**config.mk**
```make
export PLATFORM = ihp-sg13g2
export DESIGN_NAME = uart_receiver
export DESIGN_NICKNAME = d
export VERILOG_FILES = /design/src/rtl/uart_receiver.sv
export SDC_FILE = /design/constraint.sdc
export NUM_CORES = 1
export LEC_CHECK = 0
export CORE_MARGIN = 22
export CORE_UTILIZATION = 65
export CTS_CLUSTER_SIZE = 5
export DETAILED_ROUTE_END_ITERATION = 10
export DONT_BUFFER_PORTS = 1
export GPL_ROUTABILITY_DRIVEN = 0
export MAX_ROUTING_LAYER = Metal4
export PLACE_DENSITY = 0.91
export REMOVE_ABC_BUFFERS = 1
export SLEW_MARGIN = 30
export SYNTH_ARGS = -nofsm -noshare
export SYNTH_HDL_FRONTEND = slang
export SYNTH_SLANG_ARGS = --single-unit
```
**constraint.sdc**
```tcl
create_clock -name clk -period 5 [get_ports clk]
set_input_delay 0 -clock clk [delete_from_list [all_inputs] [get_ports clk]]
set_output_delay 0 -clock clk [all_outputs]
set_load 0.1 [all_outputs]
```
**src/rtl/uart_receiver.sv**
```systemverilog
// uart_receiver
//   Serial receiver for 8-bit, LSB-first, no-parity frames with 1, 1.5 or 2 stop bits.
//   The line is resynchronised, a start edge is qualified at mid-bit, and data and stop
//   bits are sampled at mid-period. A good byte is handed over on a valid/ack handshake.
//
//   clk       in   1   system clock
//   resetn    in   1   asynchronous active-low reset
//   rec_en    in   1   receiver enable; low aborts any frame in progress
//   comp      in   16  bit period in clk cycles (values below 4 act as 4), latched per frame
//   stop_sel  in   2   0/3: 1 stop, 1: 1.5 stop, 2: 2 stop; latched per frame
//   uart_rx   in   1   asynchronous serial line, idle high
//   rx_data   out  8   last good byte
//   rx_valid  out  1   set when a good byte lands, cleared by rx_ack
//   rx_ack    in   1   consumer acknowledge
//   rx_err    out  1   one-cycle pulse on framing error
//   rx_ovr    out  1   one-cycle pulse when a byte lands over an unacknowledged one
//
//   state   | meaning
//   IDLE    | waiting for a falling edge on the synchronised line
//   START   | counting to mid start bit to reject glitches
//   RECEIVE | sampling eight data bits at mid-period
//   STOP    | checking the stop bit(s), then committing the byte

module uart_receiver (
    input  logic        clk,
    input  logic        resetn,
    input  logic        rec_en,
    input  logic [15:0] comp,
    input  logic [1:0]  stop_sel,
    input  logic        uart_rx,
    output logic [7:0]  rx_data,
    output logic        rx_valid,
    input  logic        rx_ack,
    output logic        rx_err,
    output logic        rx_ovr
);

    typedef enum logic [1:0] {IDLE, START, RECEIVE, STOP} state_t;

    state_t      state, state_nx;
    logic        sync1, rx_s;
    logic [15:0] comp_int, comp_c, comp_c_nx, half, stop_tc;
    logic [1:0]  stop_sel_int;
    logic [3:0]  bit_c, bit_c_nx;
    logic [7:0]  shift, shift_nx;
    logic        latch, err_nx, commit_nx, commit_q;
    // Cleared while a frame (or a break) holds the line low; a new start edge is
    // only accepted once the line has been seen high again.
    logic        armed;

    assign half = {1'b0, comp_int[15:1]};
    // bit_c 9 marks the second stop phase: a full bit for 2 stop, half a bit for 1.5.
    assign stop_tc = (bit_c == 4'd9 && stop_sel_int == 2'd1) ? half - 16'd1
                                                               : comp_int - 16'd1;

    always_comb begin
        state_nx  = state;
        comp_c_nx = comp_c;
        bit_c_nx  = bit_c;
        shift_nx  = shift;
        latch     = 1'b0;
        err_nx    = 1'b0;
        commit_nx = 1'b0;
        if (!rec_en) begin
            state_nx  = IDLE;
            comp_c_nx = 16'd0;
            bit_c_nx  = 4'd0;
        end else begin
            case (state)
                IDLE: begin
                    if (!rx_s && armed) begin
                        state_nx  = START;
                        latch     = 1'b1;
                        comp_c_nx = 16'd0;
                        bit_c_nx  = 4'd0;
                    end
                end
                START: begin
                    if (comp_c == half - 16'd1) begin
                        comp_c_nx = 16'd0;
                        bit_c_nx  = 4'd0;
                        state_nx  = rx_s ? IDLE : RECEIVE;
                    end else begin
                        comp_c_nx = comp_c + 16'd1;
                    end
                end
                RECEIVE: begin
                    if (comp_c == comp_int - 16'd1) begin
                        shift_nx  = {rx_s, shift[7:1]};
                        comp_c_nx = 16'd0;
                        bit_c_nx  = bit_c + 4'd1;
                        if (bit_c == 4'd7) begin
                            state_nx = STOP;
                        end
                    end else begin
                        comp_c_nx = comp_c + 16'd1;
                    end
                end
                STOP: begin
                    if (comp_c == stop_tc) begin
                        comp_c_nx = 16'd0;
                        if (bit_c == 4'd8) begin
                            if (!rx_s) begin
                                err_nx   = 1'b1;
                                state_nx = IDLE;
                                bit_c_nx = 4'd0;
                            end else if (stop_sel_int == 2'd1 || stop_sel_int == 2'd2) begin
                                bit_c_nx = 4'd9;
                            end else begin
                                commit_nx = 1'b1;
                                state_nx  = IDLE;
                                bit_c_nx  = 4'd0;
                            end
                        end else begin
                            if (stop_sel_int == 2'd2 && !rx_s) begin
                                err_nx = 1'b1;
                            end else begin
                                commit_nx = 1'b1;
                            end
                            state_nx = IDLE;
                            bit_c_nx = 4'd0;
                        end
                    end else begin
                        comp_c_nx = comp_c + 16'd1;
                    end
                end
                default: begin
                    state_nx  = IDLE;
                    comp_c_nx = 16'd0;
                    bit_c_nx  = 4'd0;
                end
            endcase
        end
    end

    always_ff @(posedge clk or negedge resetn) begin
        if (!resetn) begin
            sync1        <= 1'b1;
            rx_s         <= 1'b1;
            armed        <= 1'b1;
            state        <= IDLE;
            comp_c       <= 16'd0;
            bit_c        <= 4'd0;
            shift        <= 8'd0;
            comp_int     <= 16'd0;
            stop_sel_int <= 2'd0;
            commit_q     <= 1'b0;
            rx_err       <= 1'b0;
        end else begin
            sync1    <= uart_rx;
            rx_s     <= sync1;
            state    <= state_nx;
            comp_c   <= comp_c_nx;
            bit_c    <= bit_c_nx;
            shift    <= shift_nx;
            commit_q <= commit_nx;
            rx_err   <= err_nx;
            if (latch) begin
                comp_int     <= (comp < 16'd4) ? 16'd4 : comp;
                stop_sel_int <= stop_sel;
            end
            if (rx_s) begin
                armed <= 1'b1;
            end else if (state != IDLE) begin
                armed <= 1'b0;
            end
        end
    end

    // Byte commit lands one cycle after the final stop sample.
    always_ff @(posedge clk or negedge resetn) begin
        if (!resetn) begin
            rx_data  <= 8'd0;
            rx_valid <= 1'b0;
            rx_ovr   <= 1'b0;
        end else begin
            rx_ovr <= 1'b0;
            if (commit_q) begin
                rx_data  <= shift;
                rx_valid <= 1'b1;
                rx_ovr   <= rx_valid && !rx_ack;
            end else if (rx_ack) begin
                rx_valid <= 1'b0;
            end
        end
    end

endmodule

```
**ihp-sg13g2_excerpts/config.mk**
```make
# Some lines of ihp-sg13g2/config.mk
# A value set with ?= is a default, which the design's own settings replace.
export DONT_USE_CELLS += \
sg13g2_lgcp_1 \
sg13g2_sighold \
sg13g2_slgcp_1 \
sg13g2_dfrbp_2
export IO_PLACER_V ?= Metal2
export IO_PLACER_H ?= Metal3
export MIN_ROUTING_LAYER    ?= Metal2
export MAX_ROUTING_LAYER    ?= Metal5
```
**ihp-sg13g2_excerpts/tech.lef**
```lef
# Some lines of ihp-sg13g2/lef/sg13g2_tech.lef
LAYER Metal2
  TYPE ROUTING ;
  DIRECTION VERTICAL ;
  PITCH 0.48 ;
  WIDTH 0.20 ;
END Metal2
LAYER Metal3
  TYPE ROUTING ;
  DIRECTION HORIZONTAL ;
  PITCH 0.42 ;
  WIDTH 0.20 ;
END Metal3
LAYER Metal4
  TYPE ROUTING ;
  DIRECTION VERTICAL ;
  PITCH 0.48 ;
  WIDTH 0.20 ;
END Metal4
LAYER Metal5
  TYPE ROUTING ;
  DIRECTION HORIZONTAL ;
  PITCH 0.42 ;
  WIDTH 0.20 ;
END Metal5
# Some lines of ihp-sg13g2/lef/sg13g2_stdcell.lef
SITE CoreSite
  CLASS CORE ;
  SIZE 0.48 BY 3.78 ;
END CoreSite
```
**ihp-sg13g2_excerpts/setRC.tcl**
```tcl
# Some lines of ihp-sg13g2/setRC.tcl
# Resistance in kohm and capacitance in pF, per um of wire. Final timing uses extracted values instead.
set_layer_rc -layer Metal2 -resistance 2.53519E-03 -capacitance 1.69121E-04
set_layer_rc -layer Metal3 -resistance 1.54329E-03 -capacitance 1.82832E-04
set_layer_rc -layer Metal4 -resistance 6.31424E-04 -capacitance 1.66454E-04
set_layer_rc -layer Metal5 -resistance 6.84051E-04 -capacitance 8.57431E-05
set_wire_rc -signal -resistance 2.07259E-03 -capacitance 1.73072E-04
set_wire_rc -clock -resistance 2.48603E-03 -capacitance 1.44812E-04
```
**ihp-sg13g2_excerpts/cells.lib**
```liberty
/* Parts of the Liberty data used for synthesis and timing (excerpt, values as in the source). It
   holds, for a selection of cell families, the type with the most instances after synthesis (run
   1). Some cells of the worst setup path after synthesis (run 1) are included. Delay tables are
   given for some arcs of that path. Everything else is left out. */
/* ihp-sg13g2/lib/sg13g2_stdcell_typ_1p20V_25C.lib */
library (sg13g2_stdcell_typ_1p20V_25C) {
  delay_model : table_lookup;
  capacitive_load_unit (1,pf);
  leakage_power_unit : "1pW";
  time_unit : "1ns";
  voltage_unit : "1V";
  input_threshold_pct_fall : 50;
  input_threshold_pct_rise : 50;
  nom_temperature : 25;
  nom_voltage : 1.2;
  output_threshold_pct_fall : 50;
  output_threshold_pct_rise : 50;
  slew_lower_threshold_pct_fall : 20;
  slew_lower_threshold_pct_rise : 20;
  slew_upper_threshold_pct_fall : 80;
  slew_upper_threshold_pct_rise : 80;
  operating_conditions (sg13g2_stdcell_typ_1p20V_25C) {
    process : 1;
    temperature : 25;
    voltage : 1.2;
  }
  lu_table_template (TIMING_DELAY_7x7ds1) {
    variable_1 : input_net_transition;
    variable_2 : total_output_net_capacitance;
  }
  cell (sg13g2_buf_2) {
    area : 9.072;
    pin (X) {
      direction : "output";
      function : "A";
      max_capacitance : 0.6;
      timing () {
        related_pin : "A";
        timing_sense : positive_unate;
        timing_type : combinational;
        cell_rise (TIMING_DELAY_7x7ds1) {
          index_1 ("0.0186, 0.0966, 0.174, 0.3294, 0.6408, 1.263, 2.5074");
          index_2 ("0.001, 0.0468, 0.078, 0.1296, 0.216, 0.36, 0.6");
          values ( \
            "0.0560683, 0.126202, 0.169967, 0.241918, 0.362315, 0.562233, 0.895548", \
            "0.0935084, 0.164723, 0.20844, 0.280341, 0.400506, 0.601202, 0.934418", \
            "0.117733, 0.190429, 0.234213, 0.306203, 0.42641, 0.626761, 0.960431", \
            "0.152792, 0.229717, 0.272788, 0.344359, 0.46425, 0.664215, 0.997503", \
            "0.200937, 0.287749, 0.330368, 0.401223, 0.520785, 0.719891, 1.05289", \
            "0.26609, 0.368462, 0.411913, 0.48229, 0.601108, 0.800279, 1.13212", \
            "0.354724, 0.48041, 0.528316, 0.600564, 0.719995, 0.917843, 1.24889" \
          );
        }
      }
    }
    pin (A) {
      direction : "input";
      capacitance : 0.00261926;
    }
  }
  cell (sg13g2_dfrbpq_1) {
    area : 48.9888;
    cell_leakage_power : 510.516;
    pin (Q) {
      direction : "output";
      function : "IQ";
      max_capacitance : 0.3;
    }
    pin (CLK) {
      direction : "input";
      capacitance : 0.00276968;
    }
    pin (D) {
      direction : "input";
      capacitance : 0.00141962;
    }
    pin (RESET_B) {
      direction : "input";
      capacitance : 0.00508666;
    }
    ff (IQ,IQN) {
      clear : "RESET_B'";
      clocked_on : "CLK";
      next_state : "D";
    }
  }
  cell (sg13g2_mux2_1) {
    area : 18.144;
    cell_leakage_power : 246.339;
    pin (X) {
      direction : "output";
      function : "(!S*A0)+(S*A1)";
      max_capacitance : 0.3;
    }
    pin (A0) {
      direction : "input";
      capacitance : 0.00278055;
    }
    pin (A1) {
      direction : "input";
      capacitance : 0.00288461;
    }
    pin (S) {
      direction : "input";
      capacitance : 0.00505031;
    }
  }
  cell (sg13g2_nand3_1) {
    area : 9.072;
    pin (Y) {
      direction : "output";
      function : "!(A*B*C)";
      max_capacitance : 0.3;
      timing () {
        related_pin : "B";
        timing_sense : negative_unate;
        timing_type : combinational;
        cell_fall (TIMING_DELAY_7x7ds1) {
          index_1 ("0.0186, 0.0966, 0.174, 0.3294, 0.6408, 1.263, 2.5074");
          index_2 ("0.001, 0.0234, 0.039, 0.0648, 0.108, 0.18, 0.3");
          values ( \
            "0.0533148, 0.188643, 0.281644, 0.435409, 0.692412, 1.12095, 1.83511", \
            "0.0793009, 0.223065, 0.316535, 0.470481, 0.727995, 1.15692, 1.87092", \
            "0.0964369, 0.254611, 0.349713, 0.504202, 0.761771, 1.19054, 1.9057", \
            "0.119542, 0.308527, 0.411013, 0.569884, 0.82877, 1.25777, 1.97299", \
            "0.151558, 0.395689, 0.514605, 0.689952, 0.960926, 1.39386, 2.10871", \
            "0.19783, 0.52577, 0.675432, 0.886294, 1.19177, 1.65365, 2.38264", \
            "0.268195, 0.709684, 0.911292, 1.18024, 1.55747, 2.09096, 2.88425" \
          );
        }
      }
    }
    pin (A) {
      direction : "input";
      capacitance : 0.00287977;
    }
    pin (B) {
      direction : "input";
      capacitance : 0.00300949;
    }
    pin (C) {
      direction : "input";
      capacitance : 0.00297917;
    }
  }
  cell (sg13g2_nor2_1) {
    area : 7.2576;
    cell_leakage_power : 82.9235;
    pin (Y) {
      direction : "output";
      function : "!(A+B)";
      max_capacitance : 0.3;
    }
    pin (A) {
      direction : "input";
      capacitance : 0.00304068;
    }
    pin (B) {
      direction : "input";
      capacitance : 0.00291906;
    }
  }
}
```
* Use of the excerpt's cells after synthesis (run 1)
** Instances and area
- dfrbpq_1 :: number 63, area of all instances 3086.3 µm²
- nor2_1 :: number 45, area of all instances 326.6 µm²
- mux2_1 :: number 44, area of all instances 798.3 µm²
- nand3_1 :: number 32, area of all instances 290.3 µm²
- buf_2 :: number 9, area of all instances 81.6 µm²
- other types (29) :: number 344, area of all instances 3615.6 µm²
- total :: number 537, area of all instances 8198.8 µm²

* Slew, load and delay along the worst setup path after synthesis (run 1)
OpenSTA, ideal clock, no wires.
** Launch
- Path kind :: flip-flop to flip-flop
- Clock arrival at the launching flip-flop :: 0.0000 ns
** Arc by arc
- dfrbpq_1 :: arc CLK -> Q, edge in and out rise -> fall, slew at the input 0.0000 ns, fanout 1, output load 0.0168 pF, cell delay 0.1839 ns
- buf_16 :: arc A -> X, edge in and out fall -> fall, slew at the input 0.0597 ns, fanout 9, output load 0.0345 pF, cell delay 0.0886 ns
- nor4_2 :: arc A -> Y, edge in and out fall -> rise, slew at the input 0.0238 ns, fanout 8, output load 0.0228 pF, cell delay 0.2435 ns
- and3_1 :: arc A -> X, edge in and out rise -> rise, slew at the input 0.2491 ns, fanout 1, output load 0.0027 pF, cell delay 0.1669 ns
- buf_2 :: arc A -> X, edge in and out rise -> rise, slew at the input 0.0378 ns, fanout 7, output load 0.0212 pF, cell delay 0.0963 ns
- nand3_1 :: arc C -> Y, edge in and out rise -> fall, slew at the input 0.0548 ns, fanout 1, output load 0.0030 pF, cell delay 0.0814 ns
- a221oi_1 :: arc A1 -> Y, edge in and out fall -> rise, slew at the input 0.0626 ns, fanout 1, output load 0.0051 pF, cell delay 0.1598 ns
- xnor2_1 :: arc B -> Y, edge in and out rise -> fall, slew at the input 0.1338 ns, fanout 2, output load 0.0055 pF, cell delay 0.0980 ns
- nor4_1 :: arc D -> Y, edge in and out fall -> rise, slew at the input 0.0615 ns, fanout 2, output load 0.0057 pF, cell delay 0.1410 ns
- nand3_1 :: arc B -> Y, edge in and out rise -> fall, slew at the input 0.1597 ns, fanout 2, output load 0.0094 pF, cell delay 0.1517 ns
- buf_4 :: arc A -> X, edge in and out fall -> fall, slew at the input 0.1148 ns, fanout 10, output load 0.0294 pF, cell delay 0.1258 ns
- a221oi_1 :: arc A1 -> Y, edge in and out fall -> rise, slew at the input 0.0400 ns, fanout 1, output load 0.0027 pF, cell delay 0.1298 ns
- a21o_1 :: arc B1 -> X, edge in and out rise -> rise, slew at the input 0.1042 ns, fanout 1, output load 0.0014 pF, cell delay 0.0903 ns
** At the end point
- Arrival time :: 1.7570 ns
- Data required time :: 4.8833 ns
- Path slack :: 3.1264 ns

==> results of run 1 <==
==> through the flow <==
| step | setup WS, ps | hold WS, ps | std cells | total power, uW | util, % |
|---|---|---|---|---|---|
| 2_1_floorplan | 2730 | 50.8 | 488 | 1290 | - |
| 3_3_place_gp | 2580 | 52.5 | 517 | 1410 | 64.7 |
| 3_5_place_dp | 2440 | 53.1 | 517 | 1440 | 64.7 |
| 4_1_cts | 2430 | 32.0 | 557 | 1850 | 70.9 |
| 5_1_grt | 2120 | 48.9 | 570 | 1950 | 71.6 |
| 6_report | 2360 | 52.4 | 570 | 1860 | 71.6 |
==> final timing paths <==
| path | endpoint |
|---|---|
| min in group asynchronous | comp_c[15]$_DFFE_PN0P_ |
| max reg2reg | comp_c[6]$_DFFE_PN0P_ |
| min reg2reg | rx_s$_DFF_PN1_ |
| max in group asynchronous | rx_ovr$_DFF_PN0_ |
| max | comp_c[6]$_DFFE_PN0P_ |
| min | comp_int[2]$_DFFE_PN0P_ |
==> per-layer routing <==
layer   vias to the layer above  GRT usage, %
Metal5                        -             -
Metal3                      290          12.4
Metal2                     1935          24.7
Metal4                        0          1.03
Metal1                     1993             -
==> Yosys cell counts (all sizes together) <==
master	n	share of area [%]
a21o	6	0.93
a21oi	23	2.6
a221oi	13	2.3
a22oi	13	1.7
and2	12	1.3
and3	14	2.2
and4	9	1.6
buf	49	5.8
dfrbpq	63	38
inv	26	1.7
mux2	44	9.7
nand2	29	2.6
nand2b	8	0.89
nand3	32	3.5
nand3b	6	0.93
nand4	16	2.1
nor2	45	4.0
nor2b	14	1.5
nor3	18	2.1
nor4	13	2.1
o21ai	25	2.8
or2	7	0.77
or3	6	0.93
or4	3	0.53
xnor2	21	3.7
xor2	22	3.9
==> power by group <==
group | switching, uW | internal (uW)
Clock | 144 | 241
Combinational | 342 | 255
Sequential | 82.6 | 800
Total | 569 | 1300
==> registers in the layout, indices dropped and copies added (netlist names), 2 cells and up <==
register and cells:
shift 8, comp_int 16, stop_sel_int 2, comp_c 16, bit_c 4, rx_data 8, state 2
==> cell type report <==
type	instances	area share [%]
multi-input cells	399	51.1
clock buffers	17	4.46
clock inverters	1	0.0620
inverters	26	1.63
repair buffers	64	7.56
flip-flops and latches	63	35.1
==> kinds of logic (layout without fill, tap and decap cells) <==
family / Yosys count / count (layout) / synth area share (%)
XOR/XNOR: 43 / 43 / 7.61
flip-flops: 63 / 63 / 37.6
buffers and inverters: 75 / 108 / 7.57
AO/OA/AOI/OAI: 80 / 80 / 10.3
multiplexers: 44 / 44 / 9.74
AND/OR/NAND/NOR: 232 / 232 / 27.1
==> critical path, stage by stage (launching register included) <==
cell and delay [ps]:
dfrbpq_1 230, nor2b_1 250, nand3_1 300, buf_1 210, buf_1 150, a21oi_1 90, a22oi_1 100, xnor2_1 130
nor4_1 210, nand3_1 310, a21oi_2 220, buf_1 220, nor2_1 80
==> cell usage in the layout, fill, tap and decap left out, drive strengths merged <==
cell type / Yosys / routed
dfrbpq: 63 / 63
buf: 49 / 59
nor2: 45 / 45
mux2: 44 / 44
nand3: 32 / 32
nand2: 29 / 29
inv: 26 / 27
o21ai: 25 / 25
a21oi: 23 / 23
xor2: 22 / 22
dlygate4sd3: 0 / 22
xnor2: 21 / 21
nor3: 18 / 18
nand4: 16 / 16
nor2b: 14 / 14
and3: 14 / 14
a22oi: 13 / 13
a221oi: 13 / 13
nor4: 13 / 13
and2: 12 / 12
and4: 9 / 9
nand2b: 8 / 8
or2: 7 / 7
a21o: 6 / 6
or3: 6 / 6
nand3b: 6 / 6
or4: 3 / 3
==> repair_timing <==
action                                  in CTS  in global routing
hold buffers                                22                  0
endpoints found under the hold margin       95                  0
endpoints found under the setup margin       0                  0
==> run_results.csv, run 1 <==
group,metric,value,unit
route,postRouteAntennaNets,0,
synthesis,syn_inst,537,
global_route,overflow,0,
route,drc,0,
route,viasPerCell,7.40,
clock_network,root_buffer,"buf_4",
sta,drv_fanout,1,
global_route,grt_pass1_vias,3935,
worst_setup_path,end_kind,"flip-flop",
worst_setup_path,rr_startpoint,"bit_c[0]$_DFFE_PN0P_",
die,start_util,66.9,%
worst_setup_path,critPathKind,"flip-flop to flip-flop",
die,die_area,0.0244,mm^2
route,metal2Wirelength,8.13,mm
die,die_width,156,um
worst_setup_path,r2r_cells,12,
job,cap_viol_max_count,0,
synthesis,ys_seq_area_share,37.6,%
sta,fin_crit_sh,52.9,%
clock_network,htree_levels,4,
route,wl_per_cell,28.7,um
min_path,hold_class,"primary input to flip-flop",
sta,tns,0,ps
worst_setup_path,r2r_slack,2360,ps
status,violations,"max-fanout violations",
route,route.top_layer_used,"Metal4",
pwr,p_per_area,212,mW/mm^2
sta,finalHoldViolations,0,
clock_network,cts_tree,"done",
sta,rsz0062_at_grt,"no",
route,wl_metal3,6.48,mm
min_path,holdCritStartpoint,"comp[13]",
placement,dp_hpwl,11.7,mm
clock_network,cts_buffer_depth,2,
sta,drv_slew,0,
route,num_vias,4218,
die,num_rows,29,
sta,setup_viol,0,
finish,drive_gt1_share,4.04,%
clock_network,cts_sinks,63,
worst_setup_path,critPathLaunchType,"flip-flop",
sta,worst_pin_slew,455,ps
finish,stdcell_area,0.00878,mm^2
clock_network,cts_buffers,17,
die,tap_cells,0,
sta,clock.fmax,378,MHz
route,drtIter0Drc,370,
finish,multi_input_area,0.00449,mm^2
finish,fin_nets,594,
global_route,grt_pass1_wl,25.5,mm
global_route,groute.usage.overall,12.7,%
route,finalWirelength,16.4,mm
synthesis,ys_seq_elements,63,
finish,diodes,0,
finish,seq_area,0.00309,mm^2
die,io_pins,34,
clock_network,ctsResizeCount,0,
min_path,whs_path_depth,4,
route,dr_wl_metal4,1.77,mm
synthesis,synthDistinctLibCells,34,
worst_setup_path,required,5200,ps
clock_network,clk_latency,330,ps
finish,fill_cells,527,
synthesis,syn-cell-area,0.00820,mm^2
sta,period_minus_slack,2640,ps
sta,slew_headroom,81.9,%
pwr,p_leak,0.276,uW
die,die_height,156,um
finish,area_delta_synth_final,7.13,%
route,drt_pass1_iterations,5,
sta,clock_skew,12.6,ps
placement,place_area,0.00793,mm^2
worst_setup_path,path_max_fanout,8,
worst_setup_path,critical_path.startpoint,"bit_c[0]$_DFFE_PN0P_",
synthesis,ys_warn_count,1,
die,core,0.0123,mm^2
pwr,peakVddDrop,1840,uV
global_route,grt_max_degree,64,
worst_setup_path,critPathArrivalTime,2850,ps
synthesis,syn_avg_cell_area,15.3,um^2
status,outcome,"finished, violations left",
global_route,antenna_found_initial,0,
placement,io_buffers,0,
clock_network,post-cts-setup-buffer-count,0,
clock_network,clk_pin_slew,40,ps
(Power assumes the default switching activity.)
==> inputs of run 2 (changes only) <==
--- a/config.mk
+++ b/config.mk
@@ -6,13 +6,13 @@
 export NUM_CORES = 1
 export LEC_CHECK = 0
 export CORE_MARGIN = 22
-export CORE_UTILIZATION = 65
+export CORE_UTILIZATION = 64
 export CTS_CLUSTER_SIZE = 5
 export DETAILED_ROUTE_END_ITERATION = 10
 export DONT_BUFFER_PORTS = 1
 export GPL_ROUTABILITY_DRIVEN = 0
 export MAX_ROUTING_LAYER = Metal4
-export PLACE_DENSITY = 0.91
+export PLACE_DENSITY = 0.9
 export REMOVE_ABC_BUFFERS = 1
 export SLEW_MARGIN = 30
 export SYNTH_ARGS = -nofsm -noshare
==> constraint.sdc (replaced) <==
create_clock -name clk -period 2.5 [get_ports clk]
set_input_delay 0 -clock clk [delete_from_list [all_inputs] [get_ports clk]]
set_output_delay 0 -clock clk [all_outputs]
set_load 0.1 [all_outputs]
==> run_results.csv, run 2 (same netlist as run 1, synthesis figures left out) <==
group,metric,value,unit
global_route,grt_max_degree,64,
die,io_pins,34,
min_path,hold_class,"primary input to flip-flop",
sta,rsz0062_at_grt,"no",
sta,worst_pin_slew,457,ps
clock_network,htree_levels,4,
clock_network,root_buffer,"buf_4",
clock_network,clk_pin_slew,30,ps
sta,drv_fanout,1,
sta,drv_slew,0,
placement,dp_hpwl,11.9,mm
global_route,antenna_found_initial,0,
worst_setup_path,r2r_cells,12,
global_route,groute.usage.overall,13.4,%
min_path,holdCritStartpoint,"rec_en",
pwr,p_per_area,427,mW/mm^2
route,num_vias,4356,
sta,tns,0,ps
worst_setup_path,path_max_fanout,7,
worst_setup_path,end_kind,"flip-flop",
route,postRouteAntennaNets,0,
sta,setup_viol,0,
sta,clock_skew,12.4,ps
min_path,min_to,"comp_c[14]$_DFFE_PN0P_",
die,die_area,0.0247,mm^2
route,drc,0,
status,violations,"max-fanout violations",
worst_setup_path,cp_slowest_cell,"or3_1",
die,die_height,157,um
route,finalWirelength,17.6,mm
clock_network,clk_latency,330,ps
clock_network,cts_buffer_depth,2,
sta,slew_headroom,81.8,%
sta,finalHoldViolations,0,
worst_setup_path,r2r-end,"bit_c[3]$_DFFE_PN0P_",
worst_setup_path,critPathLaunchType,"flip-flop",
global_route,grt_pass1_wl,26.7,mm
worst_setup_path,critPathArrivalTime,2620,ps
route,viasPerCell,7.52,
sta,period_minus_slack,2410,ps
finish,area_delta_synth_final,8.32,%
pwr,p_total,3800,uW
worst_setup_path,required,2710,ps
status,outcome,"finished, violations left",
clock_network,cts_sinks,63,
pwr,p_leak,0.281,uW
die,num_rows,29,
finish,drive_gt1_share,5.01,%
die,core,0.0124,mm^2
finish,layout_common_cells,"dfrbpq_1, buf_1, nor2_1, mux2_1, nand3_1",
finish,largestRegisters,"comp_c: 16 flops, comp_int: 16 flops",
worst_setup_path,rr_startpoint,"comp_int[2]$_DFFE_PN0P_",
clock_network,cts_tree,"done",
finish,final_common_cell,"dfrbpq_1",
route,drtIter0Drc,441,
sta,clock.fmax,415,MHz
die,start_util,66.3,%
worst_setup_path,r2r_slack,90,ps
die,die_width,157,um
finish,diodes,0,
worst_setup_path,path_cells,"buf_1, or3_1, nor4_2, xnor2_1, a22oi_1, xnor2_1, nor4_2, nand3_1, buf_1, buf_1, a221oi_1, a21o_1",
die,tap_cells,0,
worst_setup_path,path_common_cell,"buf_1",
placement,io_buffers,0,
route,wl_per_cell,30.4,um
clock_network,cts_buffers,17,
route,drt_pass1_iterations,4,
pwr,peakVddDrop,7800,uV
global_route,overflow,0,
global_route,grt_pass1_vias,3988,
finish,fin_nets,603,
min_path,whs_path_depth,3,
worst_setup_path,slowest_delay,260,ps
sta,fin_crit_sh,96.5,%
job,cap_viol_max_count,0,
worst_setup_path,critPathKind,"flip-flop to flip-flop",
[run 2: cell types whose count changed in the layout (fill, tap and decap cells not counted)]
cell / delta
and3_1: -1
nor4_2: +2
buf_2: +2
buf_4: +1
and3_2: +1
buf_1: +6
nor4_1: -2
[run 2: worst max path at each step]
stage | from | end | slack, ps | depth (start not counted)
4_1_cts | stop_sel_int[0]$_DFFE_PN0P_ | bit_c[3]$_DFFE_PN0P_ | 20 | 13
6_report | comp_int[2]$_DFFE_PN0P_ | bit_c[3]$_DFFE_PN0P_ | 90 | 12
3_3_place_gp | stop_sel_int[0]$_DFFE_PN0P_ | bit_c[3]$_DFFE_PN0P_ | 200 | 13
3_5_place_dp | stop_sel_int[0]$_DFFE_PN0P_ | bit_c[2]$_DFFE_PN0P_ | 60 | 13
5_1_grt | comp_int[2]$_DFFE_PN0P_ | comp_c[3]$_DFFE_PN0P_ | 20 | 11
2_1_floorplan | bit_c[0]$_DFFE_PN0P_ | bit_c[0]$_DFFE_PN0P_ | 230 | 9
[run 2: what timing repair did]
item | in CTS | in global routing
setup endpoints to repair | 0 | 12
endpoints found under the hold margin | 96 | 0
hold buffers | 22 | 0
setup buffers | 0 | 4
resized for setup | 0 | 3
[run 2: cell type report]
| class | instances | area [um^2] |
|---|---|---|
| fill | 508 | 3480 |
| sequential | 63 | 3090 |
| clock inverter | 1 | 5.44 |
| inverter | 26 | 143 |
| multi-input combinational | 399 | 4510 |
| timing repair buffer | 73 | 740 |
| clock buffer | 17 | 392 |
[run 2: power by group]
part | switching [uW] | internal [uW]
combinational | 703 | 523
sequential | 197 | 1600
clock | 292 | 482
total | 1190 | 2610
[run 2: per-stage QoR]
stage               std cells  util, %  cell area, um^2  worst slack [ps]  hold WS [ps]
finish                    579     71.8             8880              87.6          22.4
global route              579     71.8             8880              15.4          17.7
CTS                       564     70.7             8740              22.3         0.324
detailed placement        524     64.6             7990              56.8          55.7
global placement          524     64.6             7990               195          54.0
floorplan                 488        -             7720               227          50.8
[run 2: routing by layer]
metal	vias up	wire, um	track usage, %
Metal1	2022	-	-
Metal2	2006	8670	25.7
Metal3	328	6940	13.1
Metal4	0	1970	1.31
Metal5	-	0	-
[run 2: worst max-delay path: cells and delay by family, from the launching register on]
| family | cells | cell delay, ps |
|---|---|---|
| XOR/XNOR | 2 | 310 |
| buffers and inverters | 3 | 480 |
| AO/OA/AOI/OAI | 3 | 400 |
| flip-flops | 1 | 220 |
| AND/OR/NAND/NOR | 4 | 870 |
==> inputs of run 3 (changes only) <==
--- a/config.mk
+++ b/config.mk
@@ -7,6 +7,7 @@
 export LEC_CHECK = 0
 export CORE_MARGIN = 22
 export CORE_UTILIZATION = 64
+export CTS_BUF_LIST = sg13g2_buf_16
 export CTS_CLUSTER_SIZE = 5
 export DETAILED_ROUTE_END_ITERATION = 10
 export DONT_BUFFER_PORTS = 1
==> run_results.csv, run 3 (same netlist as run 1, synthesis figures left out) <==
group,metric,value,unit
job,cap_viol_max_count,0,
min_path,whs_path_depth,3,
pwr,peakVddDrop,3880,uV
global_route,grt_pass1_vias,4105,
route,postRouteAntennaNets,0,
global_route,groute.usage.overall,14.3,%
finish,area_delta_synth_final,13.7,%
worst_setup_path,slowest_delay,280,ps
status,outcome,"finished, violations left",
route,drt_pass1_iterations,5,
die,tap_cells,0,
clock_network,clk_pin_slew,30,ps
worst_setup_path,cp_slowest_cell,"nor2b_1",
route,route.top_layer_used,"Metal4",
clock_network,cts_sinks,63,
sta,fin_crit_sh,100,%
clock_network,cts_tree,"done",
route,drc,0,
pwr,p_leak,0.277,uW
route,viasPerCell,8.34,
worst_setup_path,path_max_fanout,7,
pwr,p_sw_share,31.8,%
clock_network,clk_latency,220,ps
worst_setup_path,r2r-end,"bit_c[3]$_DFFE_PN0P_",
finish,fin_nets,606,
finish,final_common_cell,"dfrbpq_1",
sta,slew_headroom,81.1,%
min_path,min_to,"state[0]$_DFFE_PN0P_",
placement,place_ws,56.8,ps
worst_setup_path,r2r_slack,-8,ps
pwr,p_int,3120,uW
worst_setup_path,required,2600,ps
sta,tns,-7.85,ps
worst_setup_path,path_common_cell,"buf_1",
pwr,seq_power_share,40.1,%
clock_network,root_buffer,"buf_16",
global_route,antenna_found_initial,0,
pwr,power_frac_comb,29.8,%
sta,finalHoldViolations,0,
min_path,hold_class,"primary input to flip-flop",
worst_setup_path,path_cells,"nor2b_1, nand3_1, buf_4, buf_1, buf_1, o21ai_1, and4_1, o21ai_1, a22oi_1, nand3_1, buf_1, buf_1, a221oi_1, a21o_1",
sta,period_minus_slack,2510,ps
route,wl_per_cell,37.3,um
finish,fin_cells,582,
global_route,grt_max_degree,64,
finish,layout_common_cells,"dfrbpq_1, buf_1, nor2_1, mux2_1, nand3_1",
route,finalWirelength,21.7,mm
finish,diodes,0,
die,core,0.0124,mm^2
die,io_pins,34,
pwr,pwr-share-clk,30.2,%
sta,clock.fmax,399,MHz
global_route,overflow,0,
route,metal2Wirelength,9.69,mm
finish,drive_gt1_share,6.01,%
sta,drv_fanout,1,
placement,place_area,0.00799,mm^2
clock_network,cts_buffers,17,
die,num_rows,29,
worst_setup_path,critPathKind,"flip-flop to flip-flop",
finish,stdcell_area,0.00932,mm^2
worst_setup_path,critPathArrivalTime,2600,ps
route,num_vias,4854,
finish,largestRegisters,"comp_c: 16 flops, comp_int: 16 flops",
placement,io_buffers,0,
route,wl_metal3,8.15,mm
sta,clock_skew,10.8,ps
status,violations,"max-fanout violations, negative setup slack",
worst_setup_path,rr_startpoint,"stop_sel_int[0]$_DFFE_PN0P_",
sta,setup_slack,-7.85,ps
sta,setup_viol,1,
pwr,p_per_area,491,mW/mm^2
finish,fill_cells,427,
pwr,switching_power,1450,uW
min_path,holdCritStartpoint,"rec_en",
sta,worst_pin_slew,474,ps
route,drtIter0Drc,661,
global_route,grt_pass1_wl,28.2,mm
die,start_util,66.3,%
die,die_width,157,um
worst_setup_path,r2r_cells,14,
placement,place_inst,524,
route,dr_wl_metal4,3.87,mm
placement,dp_hpwl,11.9,mm
clock_network,cts_buffer_depth,2,
worst_setup_path,end_kind,"flip-flop",
die,die_area,0.0247,mm^2
die,die_height,157,um
worst_setup_path,critPathLaunchType,"flip-flop",
clock_network,htree_levels,4,
sta,drv_slew,0,
==> run 3: critical path: cells and delay by family (launching register included) <==
family          cells  cell delay, ps
compound gates      5             630
flops               1             220
buf+inv             5             710
simple gates        4             830
==> run 3: routing by layer <==
layer / global-route usage [%] / up-vias
Metal4: 1.27 / 0
Metal2: 28.0 / 2218
Metal1: - / 2022
Metal3: 13.7 / 614
Metal5: - / -
==> run 3: timing repair <==
action,4_1_cts,5_1_grt
hold buffers,22,0
gates resized for setup,0,7
cloned,0,0
endpoints found under the setup margin,1,10
setup buffers,2,6
pin swaps,1,7
endpoints found under the hold margin,88,0
==> run 3: worst max-delay path by stage <==
stage	from	to	slack, ps	depth (start not counted)
finish	stop_sel_int[0]$_DFFE_PN0P_	bit_c[3]$_DFFE_PN0P_	-8	14
detailed placement	stop_sel_int[0]$_DFFE_PN0P_	bit_c[2]$_DFFE_PN0P_	60	13
global placement	stop_sel_int[0]$_DFFE_PN0P_	bit_c[3]$_DFFE_PN0P_	200	13
global route	bit_c[0]$_DFFE_PN0P_	bit_c[3]$_DFFE_PN0P_	-50	14
floorplan	bit_c[0]$_DFFE_PN0P_	bit_c[0]$_DFFE_PN0P_	230	9
CTS	comp_int[4]$_DFFE_PN0P_	bit_c[3]$_DFFE_PN0P_	120	12
==> run 3: area by class of cell <==
cell class	count	area (um^2)	share of cell area, %
Sequential cell	63	3090	33.1
Clock buffer	17	771	8.27
Multi-Input combinational cell	399	4530	48.6
Clock inverter	1	5.44	0.0584
Inverter	26	143	1.54
Timing Repair Buffer	76	787	8.45
==> run 3: per-stage QoR <==
step	hold slack [ps]	util (%)	total power (uW)
after floorplan	50.8	-	2580
after global placement	54.0	64.6	2850
after detailed placement	55.7	64.6	2910
after CTS	8.64	74.0	4330
after global routing	39.7	75.4	4700
final	47.7	75.4	4570
==> run 3: power groups by stage <==
| stage | Combinational [uW] | Sequential (uW) | Clock (uW) |
|---|---|---|---|
| 2_1_floorplan | 786 | 1790 | 0 |
| 4_1_cts | 1180 | 1800 | 1360 |
| 3_5_place_dp | 1120 | 1790 | 0 |
| 5_1_grt | 1430 | 1840 | 1430 |
| 6_report | 1360 | 1830 | 1380 |
| 3_3_place_gp | 1070 | 1790 | 0 |
